### src/rtl/neuron_accum_act_pkg.sv
// Shared types and conversion helpers for the neuron accumulate/activate back-end.
// Data is N-bit signed magnitude with F fraction bits; internal math is two's complement.
package nn_pkg;
    localparam int N         = 16;
    localparam int F         = 8;
    localparam int GUARD_DEF = 4;
    localparam int ACC_W     = N + GUARD_DEF;
    localparam int TC_W      = 32;

    localparam logic signed [TC_W-1:0] SAT_MAX = TC_W'(2**(N-1) - 1);

    typedef enum logic [1:0] {ACCUM, FINISH, OUT} state_t;

    // Negative zero has a zero magnitude, so it naturally maps to 0.
    function automatic logic signed [N:0] sm2tc(input logic [N-1:0] sm);
        logic signed [N:0] m;
        m = {2'b00, sm[N-2:0]};
        return sm[N-1] ? -m : m;
    endfunction

    function automatic logic [N-1:0] tc2sm_sat(input logic signed [TC_W-1:0] tc,
                                               output logic sat_flag);
        logic signed [TC_W-1:0] c;
        logic signed [TC_W-1:0] mag;
        sat_flag = (tc > SAT_MAX) || (tc < -SAT_MAX);
        if (tc > SAT_MAX)       c = SAT_MAX;
        else if (tc < -SAT_MAX) c = -SAT_MAX;
        else                    c = tc;
        mag = (c < 0) ? -c : c;
        return {c < 0, mag[N-2:0]};
    endfunction
endpackage

### src/rtl/neuron_accum_act_if.sv
// Upstream beat stream and downstream result handshake for one neuron back-end.
interface neuron_accum_act_if;
    import nn_pkg::*;

    logic         in_valid;
    logic         in_ready;
    logic [N-1:0] in_sum;
    logic         in_last;
    logic [N-1:0] bias;
    logic         out_valid;
    logic         out_ready;
    logic [N-1:0] out_data;
    logic         out_sat;

    modport master (
        output in_valid, in_sum, in_last, bias, out_ready,
        input  in_ready, out_valid, out_data, out_sat
    );

    modport slave (
        input  in_valid, in_sum, in_last, bias, out_ready,
        output in_ready, out_valid, out_data, out_sat
    );
endinterface

### src/rtl/neuron_accum_act_sm_to_tc.sv
// Combinational signed-magnitude to sign-extended two's-complement converter.
module sm_to_tc
    import nn_pkg::*;
#(
    parameter int W = ACC_W
) (
    input  logic [N-1:0]        sm,
    output logic signed [W-1:0] tc
);
    assign tc = W'(sm2tc(sm));
endmodule

### src/rtl/neuron_accum_act.sv
// Accumulates partial-sum beats of one neuron, adds bias, saturates, activates,
// and holds the registered result until the consumer takes it.
module neuron_accum_act
    import nn_pkg::*;
#(
    parameter int MAX_BEATS = 16,
    parameter int GUARD     = 4,
    parameter int ACT_MODE  = 1
) (
    input  logic               clk,
    input  logic               rst_n,
    neuron_accum_act_if.slave  bus,
    output logic               beat_ovf
);
    localparam int AW = N + GUARD;
    localparam int CW = $clog2(MAX_BEATS + 1);

    if (MAX_BEATS > (1 << GUARD)) begin : g_guard_chk
        $error("MAX_BEATS exceeds accumulator guard headroom");
    end
    if (AW + 1 > TC_W) begin : g_width_chk
        $error("accumulator too wide for saturation helper");
    end

    state_t               state_q, state_d;
    logic signed [AW-1:0] acc_q;
    logic signed [AW-1:0] in_tc;
    logic signed [AW:0]   bias_tc;
    logic signed [AW:0]   t;
    logic [CW-1:0]        cnt_q;
    logic                 take, at_max, sat;
    logic [N-1:0]         res;

    sm_to_tc #(.W(AW))     u_in_conv   (.sm(bus.in_sum), .tc(in_tc));
    sm_to_tc #(.W(AW + 1)) u_bias_conv (.sm(bus.bias),   .tc(bias_tc));

    // Gated by rst_n so the upstream sees not-ready for the whole reset window.
    assign bus.in_ready = rst_n && (state_q == ACCUM);
    assign take         = bus.in_valid && bus.in_ready;
    assign at_max       = (cnt_q == CW'(MAX_BEATS - 1));

    always_comb begin
        state_d = state_q;
        sat     = 1'b0;
        t       = (AW + 1)'(acc_q) + bias_tc;
        res     = tc2sm_sat(TC_W'(t), sat);
        if (ACT_MODE == 1 && t < 0) res = '0;
        case (state_q)
            ACCUM:   if (take && (bus.in_last || at_max)) state_d = FINISH;
            FINISH:  state_d = OUT;
            OUT:     if (bus.out_ready) state_d = ACCUM;
            default: state_d = ACCUM;
        endcase
    end

    always_ff @(posedge clk or negedge rst_n) begin
        if (!rst_n) begin
            state_q       <= ACCUM;
            acc_q         <= '0;
            cnt_q         <= '0;
            beat_ovf      <= 1'b0;
            bus.out_valid <= 1'b0;
            bus.out_data  <= '0;
            bus.out_sat   <= 1'b0;
        end else begin
            state_q <= state_d;
            case (state_q)
                ACCUM: begin
                    if (take) begin
                        acc_q <= acc_q + in_tc;
                        cnt_q <= cnt_q + CW'(1);
                        if (at_max && !bus.in_last) beat_ovf <= 1'b1;
                    end
                end
                FINISH: begin
                    bus.out_data  <= res;
                    bus.out_sat   <= sat;
                    bus.out_valid <= 1'b1;
                    acc_q         <= '0;
                    cnt_q         <= '0;
                end
                OUT: begin
                    if (bus.out_ready) bus.out_valid <= 1'b0;
                end
                default: ;
            endcase
        end
    end
endmodule

### src/flat_wrapper.sv
// flat-port wrapper written by rule: the top's interface ports become plain ports
module neuron_accum_act_flat import nn_pkg::*;
#(
    parameter int MAX_BEATS = 16,
    parameter int GUARD     = 4,
    parameter int ACT_MODE  = 1
)
  (clk, rst_n, beat_ovf, bus_in_valid, bus_in_sum, bus_in_last, bus_bias, bus_out_ready, bus_in_ready, bus_out_valid, bus_out_data, bus_out_sat);
  neuron_accum_act_if bus_i ();
  input  logic clk;
  input  logic rst_n;
  output logic beat_ovf;
  input wire logic [$bits(bus_i.in_valid)-1:0] bus_in_valid;
  input wire logic [$bits(bus_i.in_sum)-1:0] bus_in_sum;
  input wire logic [$bits(bus_i.in_last)-1:0] bus_in_last;
  input wire logic [$bits(bus_i.bias)-1:0] bus_bias;
  input wire logic [$bits(bus_i.out_ready)-1:0] bus_out_ready;
  output wire logic [$bits(bus_i.in_ready)-1:0] bus_in_ready;
  output wire logic [$bits(bus_i.out_valid)-1:0] bus_out_valid;
  output wire logic [$bits(bus_i.out_data)-1:0] bus_out_data;
  output wire logic [$bits(bus_i.out_sat)-1:0] bus_out_sat;
  assign bus_i.in_valid = bus_in_valid;
  assign bus_i.in_sum = bus_in_sum;
  assign bus_i.in_last = bus_in_last;
  assign bus_i.bias = bus_bias;
  assign bus_i.out_ready = bus_out_ready;
  assign bus_in_ready = bus_i.in_ready;
  assign bus_out_valid = bus_i.out_valid;
  assign bus_out_data = bus_i.out_data;
  assign bus_out_sat = bus_i.out_sat;
  neuron_accum_act #(.MAX_BEATS(MAX_BEATS), .GUARD(GUARD), .ACT_MODE(ACT_MODE)) u_core (.clk(clk), .rst_n(rst_n), .bus(bus_i), .beat_ovf(beat_ovf));
endmodule
### config.mk
export PLATFORM = asap7
export DESIGN_NAME = neuron_accum_act_flat
export DESIGN_NICKNAME = d
export VERILOG_FILES = /design/src/rtl/neuron_accum_act_pkg.sv /design/src/rtl/neuron_accum_act_if.sv /design/src/rtl/neuron_accum_act_sm_to_tc.sv /design/src/rtl/neuron_accum_act.sv /design/src/flat_wrapper.sv
export SDC_FILE = /design/constraint.sdc
export NUM_CORES = 1
export LEC_CHECK = 0
export ABC_CLOCK_PERIOD_IN_PS = 710
export BUFFER_PORTS_ARGS = -buffer_cell BUFx2_ASAP7_75t_R
export CORE_ASPECT_RATIO = 0.8
export CORE_MARGIN = 1.5
export CORE_UTILIZATION = 45
export CORNER = TC
export CTS_CLUSTER_SIZE = 8
export DETAILED_ROUTE_END_ITERATION = 12
export PLACE_DENSITY_LB_ADDON = 0.1
export SLEW_MARGIN = 30
export SYNTH_ARGS = -nofsm -noshare
export SYNTH_HDL_FRONTEND = slang
export SYNTH_SLANG_ARGS = --single-unit
### constraint.sdc
# times in ps, capacitances in fF
create_clock -name clk -period 710 [get_ports clk]
set_input_delay 71 -clock clk [delete_from_list [all_inputs] [get_ports clk]]
set_output_delay 71 -clock clk [all_outputs]
set_load 2 [all_outputs]
**Yosys cells after proc, flatten, opt, wreduce, memory -nomap -nowiden**

Cells that the tools add are included.

- Word-level logic and storage cells: 52
- Register bits after elaboration: 46

- Muxes and demuxes: 15
- Magnitude comparators: 4
- $add $sub $neg: 6
- Reduce and logical (&&, ||, !) cells: 14
- Eq/ne operators: 6

Operators by type and width:

| cell | number |
|---|---|
| 2-to-1 mux 32 bit | 2 |
| case mux 20 bit (2 select lines) | 1 |
| 2-to-1 mux 17 bit | 2 |
| negator 15 -> 17 bit | 2 |
| less-than comparator 32 x 1 -> 1 bit, second input constant | 1 |
| adder 20 x 17 -> 21 bit | 1 |
| > comparator 21 x 16 -> 1 bit, second input constant | 1 |
| less-than comparator 21 x 1 -> 1 bit, second input constant | 1 |
| less-than comparator 21 x 16 -> 1 bit, second input constant | 1 |
| adder 20 x 17 -> 20 bit | 1 |
| 2-to-1 mux 20 bit | 1 |
| 2-to-1 mux 16 bit | 1 |
| 2-to-1 mux 15 bit | 1 |
| negator 15 bit | 1 |
| case mux 5 bit (2 select lines) | 1 |
| case mux 2 bit (3 select lines) | 1 |
| AND reduction 2 bit | 3 |
| adder 5 x 1 -> 5 bit, second input constant | 1 |
| equality test 5 x 4 -> 1 bit, second input constant | 1 |
| 2-to-1 mux 5 bit | 1 |
| logical AND 1 bit | 4 |
| 2-to-1 mux 2 bit | 2 |
| inequality test 2 bit, second input constant | 2 |
| nonzero test 2 bit | 2 |
| 9 further kinds | 10 |

**Depth between registers and ports, before layout**

Gate-level depths: netlist (run 1).

- Word-level depth: 9
- Depth in mapped cells: 19

**Modules after synthesis**

Synthesis (run 1) repeated with hierarchy kept, for this count alone.

- Cell total of the unflattened synthesis: 614
- Area, all modules: 79.665 um^2

Modules (own cells, without submodules):

| module | instances | seq. area each (um^2) | cells an instance | area an instance (um^2) |
|---|---|---|---|---|
| neuron_accum_act | 1 | 17.059 | 501 | 65.945 |
| sm_to_tc at u_core.u_bias_conv | 1 | 0.000 | 57 | 6.896 |
| sm_to_tc at u_core.u_in_conv | 1 | 0.000 | 56 | 6.823 |

**Worst setup path before layout (run 1)**

No wires, ideal clock.

- Kind: input to register
- From: input bus_bias[15]
- To: register u_core.bus.out_sat (netlist name)
- Data arrival time: 616.4 ps
- Setup time: 18.8 ps
- Stages on the path: 18
- Path slack: 74.8 ps
- Required time: 691.2 ps
- Cell sequence: BUFx2 > BUFx2 > BUFx2 > AND2x2 > XNOR2x2 > FAx1 > INVx1 > FAx1 > INVx1 > MAJx2 > MAJx2 > XNOR2x2 > AND4x1 > AND4x1 > AND5x1 > AND5x1 > OR5x1 > OA21x2

- Cells in the longest elaborated chain, start to end: 4
- Elaborated cells between the ends (all ways): 5

Ends and longest elaborated chain:

| what | line | source |
|---|---|---|
| start, declared | flat_wrapper.sv:16 | `input wire logic [$bits(bus_i.bias)-1:0] bus_bias;` |
| 2-to-1 mux 17 bit * | neuron_accum_act_pkg.sv:18 | `return sm[N-1] ? -m : m;` |
| adder 20 x 17 -> 21 bit * | neuron_accum_act.sv:45 | `t = (AW + 1)'(acc_q) + bias_tc;` |
| > comparator 21 x 16 -> 1 bit or less-than comparator 21 x 16 -> 1 bit (tied branches) | neuron_accum_act_pkg.sv:25 | `sat_flag = (tc > SAT_MAX) \|\| (tc < -SAT_MAX);` |
| logical OR 1 bit * | neuron_accum_act_pkg.sv:25 |  |

Mark *: on every way between the ends. The rest lies on a longest branch, timed or not.
A chain may end at the register's enable or synchronous reset.

**Worst setup path after layout (run 1)**

- From: register u_core.acc_q[14]
- To: register u_core.bus.out_data[14] (netlist name)

- Cells in the longest elaborated chain, start to end: 7
- Elaborated cells between the ends (all ways): 10

Ends and longest elaborated chain:

| what | line | source |
|---|---|---|
| start, declared | neuron_accum_act.sv:26 | `logic signed [AW-1:0] acc_q;` |
| start signal, assigned | neuron_accum_act.sv:70 | `acc_q <= acc_q + in_tc;` |
| adder 20 x 17 -> 21 bit * | neuron_accum_act.sv:45 |  |
| less-than comparator 21 x 16 -> 1 bit | neuron_accum_act_pkg.sv:27 | `else if (tc < -SAT_MAX) c = -SAT_MAX;` |
| 2-to-1 mux 32 bit | neuron_accum_act_pkg.sv:27 |  |
| 2-to-1 mux 32 bit | neuron_accum_act_pkg.sv:26 | `if (tc > SAT_MAX) c = SAT_MAX;` |
| less-than comparator 32 x 1 -> 1 bit or negator 15 bit (tied branches) | neuron_accum_act_pkg.sv:29 | `mag = (c < 0) ? -c : c;` |
| 2-to-1 mux 15 bit | neuron_accum_act_pkg.sv:29 |  |
| 2-to-1 mux 16 bit * | neuron_accum_act.sv:47 | `if (ACT_MODE == 1 && t < 0) res = '0;` |

Marks and branches as above.

==> results of run 1 <==
-- layout make-up --
type / count / area, um^2 / area share (%)
clock inverters: 3 / 0.262 / 0.257
multi-input cells: 604 / 72.1 / 70.7
clock buffers: 5 / 0.510 / 0.501
flip-flops and latches: 45 / 17.1 / 16.7
repair buffers: 58 / 4.27 / 4.19
inverters: 68 / 2.97 / 2.92
tie cells: 46 / 2.01 / 1.97
well taps: 96 / 2.80 / 2.75
-- kinds of logic (layout without fill, tap and decap cells) --
family | after synthesis | in the layout
compound gates | 231 | 231
xor+xnor | 76 | 76
fa+ha+maj | 21 | 21
buf+inv | 116 | 134
flops | 45 | 45
other cells | 2 | 46
simple gates | 276 | 276
-- worst max-delay path, cell delays in order, from the launching register on --
cell and delay [ps]:
DFFASRHQNx1 101, INVx1 63, AND4x1 38, OR4x1 40, OR5x1 77, AO21x1 44, OR4x1 44, NAND2x1 19
AO211x2 29, AND5x1 58, AND4x1 41, OAI22x1 13
-- power by group through the flow --
stage / Clock, mW / Sequential, mW / Combinational (mW)
global placement: 0 / 0.185 / 0.564
global route: 0.0453 / 0.188 / 0.595
finish: 0.0421 / 0.185 / 0.568
floorplan: 0 / 0.149 / 0.539
CTS: 0.0430 / 0.184 / 0.569
detailed placement: 0 / 0.186 / 0.568
-- synthesized netlist by cell type, types with 15 or more instances --
master        n  area [um^2]
XOR2x2       15         2.41
OAI21x1      31         3.62
OA211x2      15         1.75
AND3x1       33         2.89
AND2x2       40         3.50
INVx1        68         2.97
NAND2x1      32         2.80
OR4x1        20         2.04
NOR2x1       21         1.84
OR2x2        26         2.27
AND4x1       23         2.35
MAJx2        16         2.10
BUFx2        34         2.48
AO21x1       53         4.64
OA21x2       40         4.08
DFFASRHQNx1  45         17.1
OR3x1        34         2.97
XNOR2x2      58         9.30
-- worst max-delay path by stage --
stage,cells past startpoint,to
global placement,18,u_core.acc_q[19]
global route,11,u_core.bus.out_data[14]
CTS,18,u_core.acc_q[19]
floorplan,18,u_core.bus.out_sat
detailed placement,18,u_core.acc_q[19]
finish,11,u_core.bus.out_data[14]
-- state kept, by name (all words and copies together), names as in the netlist --
name	cells
u_core.acc_q	20
u_core.bus.out_data	15
u_core.cnt_q	5
u_core.state_q	2
u_core.beat_ovf	1
u_core.bus.out_sat	1
u_core.bus.out_valid	1
-- cells in the final DEF (no fill, tap or decap), types with 23 or more instances in the layout --
| cell | n |
|---|---|
| OA21x2 | 40 |
| INVx1 | 68 |
| AO21x1 | 53 |
| OAI21x1 | 31 |
| TIEHIx1 | 45 |
| DFFASRHQNx1 | 45 |
| OR3x1 | 34 |
| XNOR2x2 | 58 |
| AND4x1 | 23 |
| NAND2x1 | 32 |
| AND2x2 | 40 |
| BUFx2 | 55 |
| OR2x2 | 26 |
| AND3x1 | 33 |
-- per-layer routing --
metal / vias to the layer above / share of wire (%) / global-route usage [%]
M4: 44 / 8.3 / 1.86
M1: 2863 / - / -
M5: 0 / 2.0 / 1.47
M3: 387 / 47 / 15.2
M7: - / 0 / 0
M2: 4185 / 43 / 20.5
M6: 0 / 0 / 0
-- stage by stage --
step	hold slack, ps	cell area (um^2)	cells	power (mW)	setup WS (ps)
after CTS	27.3	102	925	0.796	134
after detailed placement	58.0	101	917	0.754	69.4
final	28.8	102	925	0.795	132
after global routing	26.6	102	925	0.829	117
after floorplan	49.8	98.5	811	0.688	74.8
after global placement	57.3	101	917	0.749	74.4
==> results.toml, run 1 <==
[outcome]
status = "completed"

[synth]
synth_compound_area_share_pct = 30.5
syn_inst = 767
ys_types = 51
synth_ff_type = "DFFASRHQNx1"
synth_area_um2 = 96.5
ys_warn_count = 1
synthSimpleGateAreaFrac_pct = 28.2
ys_seq_elements = 45
syn_area_per_cell_um2 = 0.126
yosysSeqAreaShare_pct = 17.7
async_flop_share_pct = 100
synth_xor_area_share_pct = 12.7
synth_comb_area_leader = "compound AO/OA/AOI/OAI gates"
synth_fa_ha_area_share_pct = 3.23

[placement]
hpwl_um = 1710
port_buffers = 55
gp_congestion = 0.561

[setup_path]
ff2ff_setup_slack_ps = 132
required_ps = 764
r2r-end = "u_core.bus.out_data[14]"
cp-startpoint = "u_core.acc_q[14]"
worst-path-max-fanout = 11
start_kind = "flip-flop"
critPathCaptureType = "flip-flop"
r2r_start = "u_core.acc_q[14]"
reg2regPathDepth = 11
crit_arrival_ps = 632
worstSetupPathType = "flip-flop to flip-flop"

[pwr]
intPower_mw = 0.422
seqPwrFrac_pct = 23.2
clockPowerShare_pct = 5.3
p_leak_nw = 69.3
p_switching_mw = 0.372
power_frac_comb_pct = 71.5
pwr_density_cell_nw_per_um2 = 7790
max-vdd-ir-drop_mv = 3.08
p_sw_share_pct = 46.8

[route]
wl_um = 2090
first_iter_violations = 234
avgRoutedWirePerCell_um = 2.26
dr.pass1.iters = 4
wl_m4_um = 173
wl_m2_um = 904
drc = 0
vias = 7479
wl_m3_um = 975
viasPerCell = 8.09
ant_nets = 0

[min_path]
hold_class = "input port to flip-flop"
hp-start = "bus_out_ready"
min_to = "u_core.state_q[1]"
min_delay_path_depth = 3

[die]
chipWidth_um = 19.4
std_cell_rows = 48
core_area_um2 = 212
io_pins = 57
start_util_pct = 45.5
fp.dieH_um = 16.1
fp.dieArea_um2 = 312

[layout]
diodes = 0
layout-drive-gt1-share_pct = 37.9
final_util_pct = 48.1
syn_to_final_growth_pct = 5.60
fillers = 1171
nets = 870

[clock_tree]
cts_tree = "built"
htreeDepth = 2
cts_max_path_buffers = 2
path_clk_slew_ps = 28
ctsHoldBuffers = 0
cts-root-buf = "BUFx4"
cts_resized = 0
cts_inserted_buffers = 5
worstSkewPairLatency_ps = 61
cts_setup_buffers = 0
clock-sinks = 45

[global_route]
grt_overflow_total = 0
grt_pass1_vias = 6667
grt_pass1_wl_um = 3330
grt.total_usage_pct = 8.01
grt_max_degree = 46

[timing]
fin_setup_tns_ps = 0
drv_slew = 0
hold_viol = 0
worst_slew_pin_slew_ps = 164
finalSetupViolCount = 0
finalClockSkew_ps = 4.31
fmax_mhz = 1730
min_period_ps = 578
fin_crit_sh_pct = 81.4
rsz0062_at_grt = "no"
slew_headroom_pct = 48.8

[run]
drv_cap = 0
(Power assumes the default switching activity.)
==> run 2: changes to the inputs <==
Settings changed: ABC_CLOCK_PERIOD_IN_PS 710 to 520.
Clock period 710 ps to 520 ps, I/O delays scaled along.
==> results.toml, run 2 (synthesis gave the netlist of run 1 again) <==
[setup_path]
slowest_delay_ps = 71
ff2ff_setup_slack_ps = -1
cpMostUsedCell = "OA21x2"
start_kind = "flip-flop"
worstSetupPathType = "flip-flop to flip-flop"
worst-path-max-fanout = 4
crit_family = "compound AO/OA/AOI/OAI gates"
path_buf_inv = 2
slowest_stage = "DFFASRHQNx1"
critPathCaptureType = "flip-flop"
path_cells = "INVx2, NAND2x1, FAx1, INVx1, MAJx2, MAJx2, OA221x2, OR3x1, AO221x2, AOI221x1, OA21x2, OA21x2, OA21x2, FAx1, XNOR2x2, AND3x1, AO21x1"
crit_arrival_ps = 567
required_ps = 566

[pwr]
p_sw_share_pct = 44.2
max-vdd-ir-drop_mv = 5.14
p_switching_mw = 0.540
clockPowerShare_pct = 5.2
seqPwrFrac_pct = 17.3
p_leak_nw = 88.6
total_power_mw = 1.22
power_frac_comb_pct = 77.5
pwr_density_cell_nw_per_um2 = 10600
intPower_mw = 0.681

[route]
drc = 0
wl_m3_um = 1090
dr.pass1.iters = 4
ant_nets = 0
wl_m2_um = 926
wl_um = 2220
wl_m4_um = 166
viasPerCell = 7.40
first_iter_violations = 169
vias = 7908
avgRoutedWirePerCell_um = 2.08

[timing]
rsz0062_at_grt = "yes"
fin_setup_tns_ps = -1.19
finalSetupViolCount = 1
slew_headroom_pct = 54.3
hold_viol = 0
fmax_mhz = 1920
worst_slew_pin_slew_ps = 146
drv_slew = 0
finalClockSkew_ps = 5.91
holdWs_ps = 8.68
timing.final.ws_setup_ps = -1.19
min_period_ps = 521
fin_crit_sh_pct = 100

[layout]
nets = 1013
diodes = 0
largest_register = "u_core.acc_q"
largest_reg_flops = 20
layout_common_cells = "BUFx3, INVx1, XNOR2x2"
multi_input_area_um2 = 72.4
layout-drive-gt1-share_pct = 47.5
layout.cells.non_filler = 1068
syn_to_final_growth_pct = 19.6
seqCellArea_um2 = 17.1
biggestRegsByFlops = "u_core.acc_q x20, u_core.bus.out_data x15, u_core.cnt_q x5"
layout_commonest_cell = "BUFx3"
fillers = 1208

[die]
std_cell_rows = 48
chipWidth_um = 19.4
fp.dieH_um = 16.1
io_pins = 57
core_area_um2 = 212
fp.dieArea_um2 = 312
start_util_pct = 45.5

[placement]
gp_congestion = 0.572
post-place-ws_ps = -42.1
dp_cells = 1053
port_buffers = 55
hpwl_um = 1890

[global_route]
top_usage_layer = "M2"
grt.total_usage_pct = 8.60
grt_pass1_wl_um = 3580
gr-usage-m4_pct = 1.72
grt_overflow_total = 0
grt_pass1_vias = 7362
grt_use_m2_pct = 21.3
grt_max_degree = 46
grtUsagem3_pct = 17.3

[outcome]
violations = "setup timing"
status = "finished, violations left"

[clock_tree]
cts_inserted_buffers = 5
htreeDepth = 2
worstSkewPairLatency_ps = 62
cts_tree = "built"
clock-sinks = 45
cts-root-buf = "BUFx4"
path_clk_slew_ps = 32
cts_max_path_buffers = 2

[min_path]
hold_class = "input port to flip-flop"

[run]
drv_cap = 0
[run 2: routing by layer]
metal	up-vias	part of all wire [%]
M7	-	0
M6	0	0
M5	0	1.7
M4	30	7.5
M3	326	49
M2	4406	42
M1	3146	-
[run 2: path summary, 6_finish.rpt]
check	startpoint	end	cells past startpoint
worst min-delay path	bus_out_ready	u_core.state_q[1]	3
worst max-delay path	u_core.acc_q[0]	u_core.acc_q[19]	17
min in group asynchronous	rst_n	u_core.bus.out_data[2]	2
max in group asynchronous	rst_n	u_core.acc_q[17]	2
worst min register to register	u_core.bus.out_data[4]	u_core.bus.out_data[4]	1
worst max register to register	u_core.acc_q[0]	u_core.acc_q[19]	17
[run 2: layout make-up]
type                            instances  share of cell area [%]
Timing Repair Buffer                  201                    14.9
Inverter                               68                    2.60
Clock buffer                            5                   0.442
Tap cell                               96                    2.42
Clock inverter                          3                   0.442
Multi-Input combinational cell        604                    62.7
Sequential cell                        45                    14.8
Tie cell                               46                    1.74
[run 2: what timing repair did]
| item | CTS | global route |
|---|---|---|
| hold buffers | 0 | 0 |
| endpoints found under the setup margin | 5 | 20 |
| setup buffers | 3 | 5 |
| gates resized for setup | 1 | 2 |
| pin swaps | 9 | 23 |
[run 2: worst min-delay path: stages]
cell and delay [ps]:
BUFx2 14, OR3x1 15, NAND2x1 7
[run 2: power groups by stage]
stage,Clock [mW],Combinational (mW),Sequential [mW]
after detailed placement,0,0.936,0.215
after CTS,0.0646,0.941,0.211
final,0.0633,0.946,0.211
after global routing,0.0670,0.991,0.215
after global placement,0,0.925,0.214
after floorplan,0,0.742,0.203
[run 2: through the flow]
stage	util (%)	instance area [um^2]
4_1_cts	54.3	115
3_3_place_gp	53.7	114
2_1_floorplan	-	99.7
3_5_place_dp	53.7	114
6_report	54.4	115
5_1_grt	54.4	115
==> run 3: changes to the inputs <==
Settings changed: CELL_PAD_IN_SITES_DETAIL_PLACEMENT from default to 2, CELL_PAD_IN_SITES_GLOBAL_PLACEMENT from default to 2, CORE_UTILIZATION 45 to 37.
==> results.toml, run 3 (synthesis gave the netlist of run 1 again) <==
[setup_path]
start_kind = "flip-flop"
path_cells = "INVx1, NAND2x1, FAx1, INVx1, MAJx2, MAJx2, OA221x2, OR3x1, AO221x2, AOI221x1, OA21x2, OA21x2, OA21x2, FAx1, XNOR2x2, AND3x1, AO21x1"
required_ps = 567
slowest_stage = "DFFASRHQNx1"
cp-startpoint = "u_core.acc_q[0]"
r2r_start = "u_core.acc_q[0]"
r2r-end = "u_core.acc_q[19]"
crit_path_end = "u_core.acc_q[19]"
reg2regPathDepth = 17
worst-path-max-fanout = 4
cpMostUsedCell = "OA21x2"
slowest_delay_ps = 67
crit_arrival_ps = 570
worstSetupPathType = "flip-flop to flip-flop"
ff2ff_setup_slack_ps = -3
critPathCaptureType = "flip-flop"

[pwr]
pwr_density_cell_nw_per_um2 = 10800
p_leak_nw = 89.7
max-vdd-ir-drop_mv = 1.77
total_power_mw = 1.26

[layout]
syn_to_final_growth_pct = 20.9
layout.cells.non_filler = 1087
nets = 1022
biggestRegsByFlops = "u_core.acc_q x20, u_core.bus.out_data x15, u_core.cnt_q x5"
layout_common_cells = "BUFx3, INVx1, XNOR2x2"
largest_register = "u_core.acc_q"
largest_reg_flops = 20
fillers = 1721
diodes = 0
layout-drive-gt1-share_pct = 48.2
layout_commonest_cell = "BUFx3"

[clock_tree]
cts-root-buf = "BUFx4"
path_clk_slew_ps = 33
ctsHoldBuffers = 0
clock-sinks = 45
worstSkewPairLatency_ps = 63
htreeDepth = 2
cts_max_path_buffers = 2
cts_tree = "built"
cts_inserted_buffers = 5

[die]
std_cell_rows = 53
fp.dieArea_um2 = 367
core_area_um2 = 258
start_util_pct = 37.4
chipWidth_um = 21.1
io_pins = 57
fp.dieH_um = 17.4

[timing]
fin_setup_tns_ps = -5.79
min_period_ps = 523
timing.final.ws_setup_ps = -2.66
rsz0062_at_grt = "yes"
holdWs_ps = 9.71
worst_slew_pin_slew_ps = 159
drv_slew = 0
finalClockSkew_ps = 5.41
slew_headroom_pct = 50.4
fin_crit_sh_pct = 101
hold_viol = 0
fmax_mhz = 1910
finalSetupViolCount = 3

[outcome]
violations = "setup timing"
status = "finished, violations left"

[placement]
port_buffers = 55
post-place-ws_ps = -42.7
dp_cells = 1071
hpwl_um = 2250
gp_congestion = 0.578

[route]
wl_um = 2650
drc = 0
vias = 8213
viasPerCell = 7.56
first_iter_violations = 133
avgRoutedWirePerCell_um = 2.43
ant_nets = 0
dr.pass1.iters = 4

[min_path]
hold_class = "input port to flip-flop"
hp-start = "bus_out_ready"

[global_route]
grt_pass1_vias = 7983
grt_pass1_wl_um = 4130
grt_overflow_total = 0
grt_max_degree = 46
grt.total_usage_pct = 8.64

[run]
drv_cap = 0
-- run 3: cell types whose count changed in the layout (fill, tap and decap cells not counted) --
cell     delta
INVx2       -1
BUFx3       +9
NAND2x1     -3
NAND2x2     +3
INVx1       +1
-- run 3: area by class of cell --
cell class	instances	area, um^2	area share [%]
flip-flops and latches	45	17.1	14.6
clock inverters	3	0.510	0.437
tie cells	46	2.01	1.72
inverters	68	2.99	2.56
multi-input cells	604	72.6	62.2
clock buffers	5	0.510	0.437
well taps	106	3.09	2.65
repair buffers	210	18.0	15.4
-- run 3: what timing repair did --
action,CTS,global route
resized for setup,3,3
setup buffers,4,5
endpoints found under the setup margin,10,19
endpoints found under the hold margin,0,0
pin swaps,15,31
-- run 3: worst max-delay path, delay by kind of cell (launching register included) --
kind	cells	cell delay, ps
compound gates	7	189
xor+xnor	1	36
fa+ha+maj	4	103
buf+inv	2	39
flops	1	67
simple gates	3	71
-- run 3: worst min path at each step --
stage / endpoint / slack (ps) / cells past startpoint
after global placement: u_core.bus.out_data[14] / 57 / 1
after floorplan: u_core.acc_q[0] / 31 / 0
after CTS: u_core.state_q[1] / 6 / 3
final: u_core.state_q[1] / 10 / 3
after detailed placement: u_core.bus.out_data[1] / 58 / 1
after global routing: u_core.state_q[1] / 5 / 3
-- run 3: where the power goes --
group	total [mW]	switching, mW	leakage [nW]	internal, mW
clock	0.0656	0.0443	0.969	0.0213
combinational	0.983	0.468	81.1	0.515
sequential	0.214	0.0522	7.63	0.162
total	1.26	0.564	89.7	0.698
-- run 3: layer usage --
metal  share of wire, %  up-vias  routed length [um]  track usage, %
M1                    -     3165                   -               -
M2                   43     4724                1140            20.8
M3                   50      293                1330            18.2
M4                  5.6       31                 149            1.52
M5                  1.2        0                  33            1.01
M6                    0        0                   0               0
M7                    0        -                   0               0
-- run 3: metrics by stage --
step	util (%)	cell area, um^2
6_report	45.2	117
5_1_grt	45.2	117
4_1_cts	45.0	116
3_5_place_dp	44.4	115
3_3_place_gp	44.4	115
2_1_floorplan	-	99.7
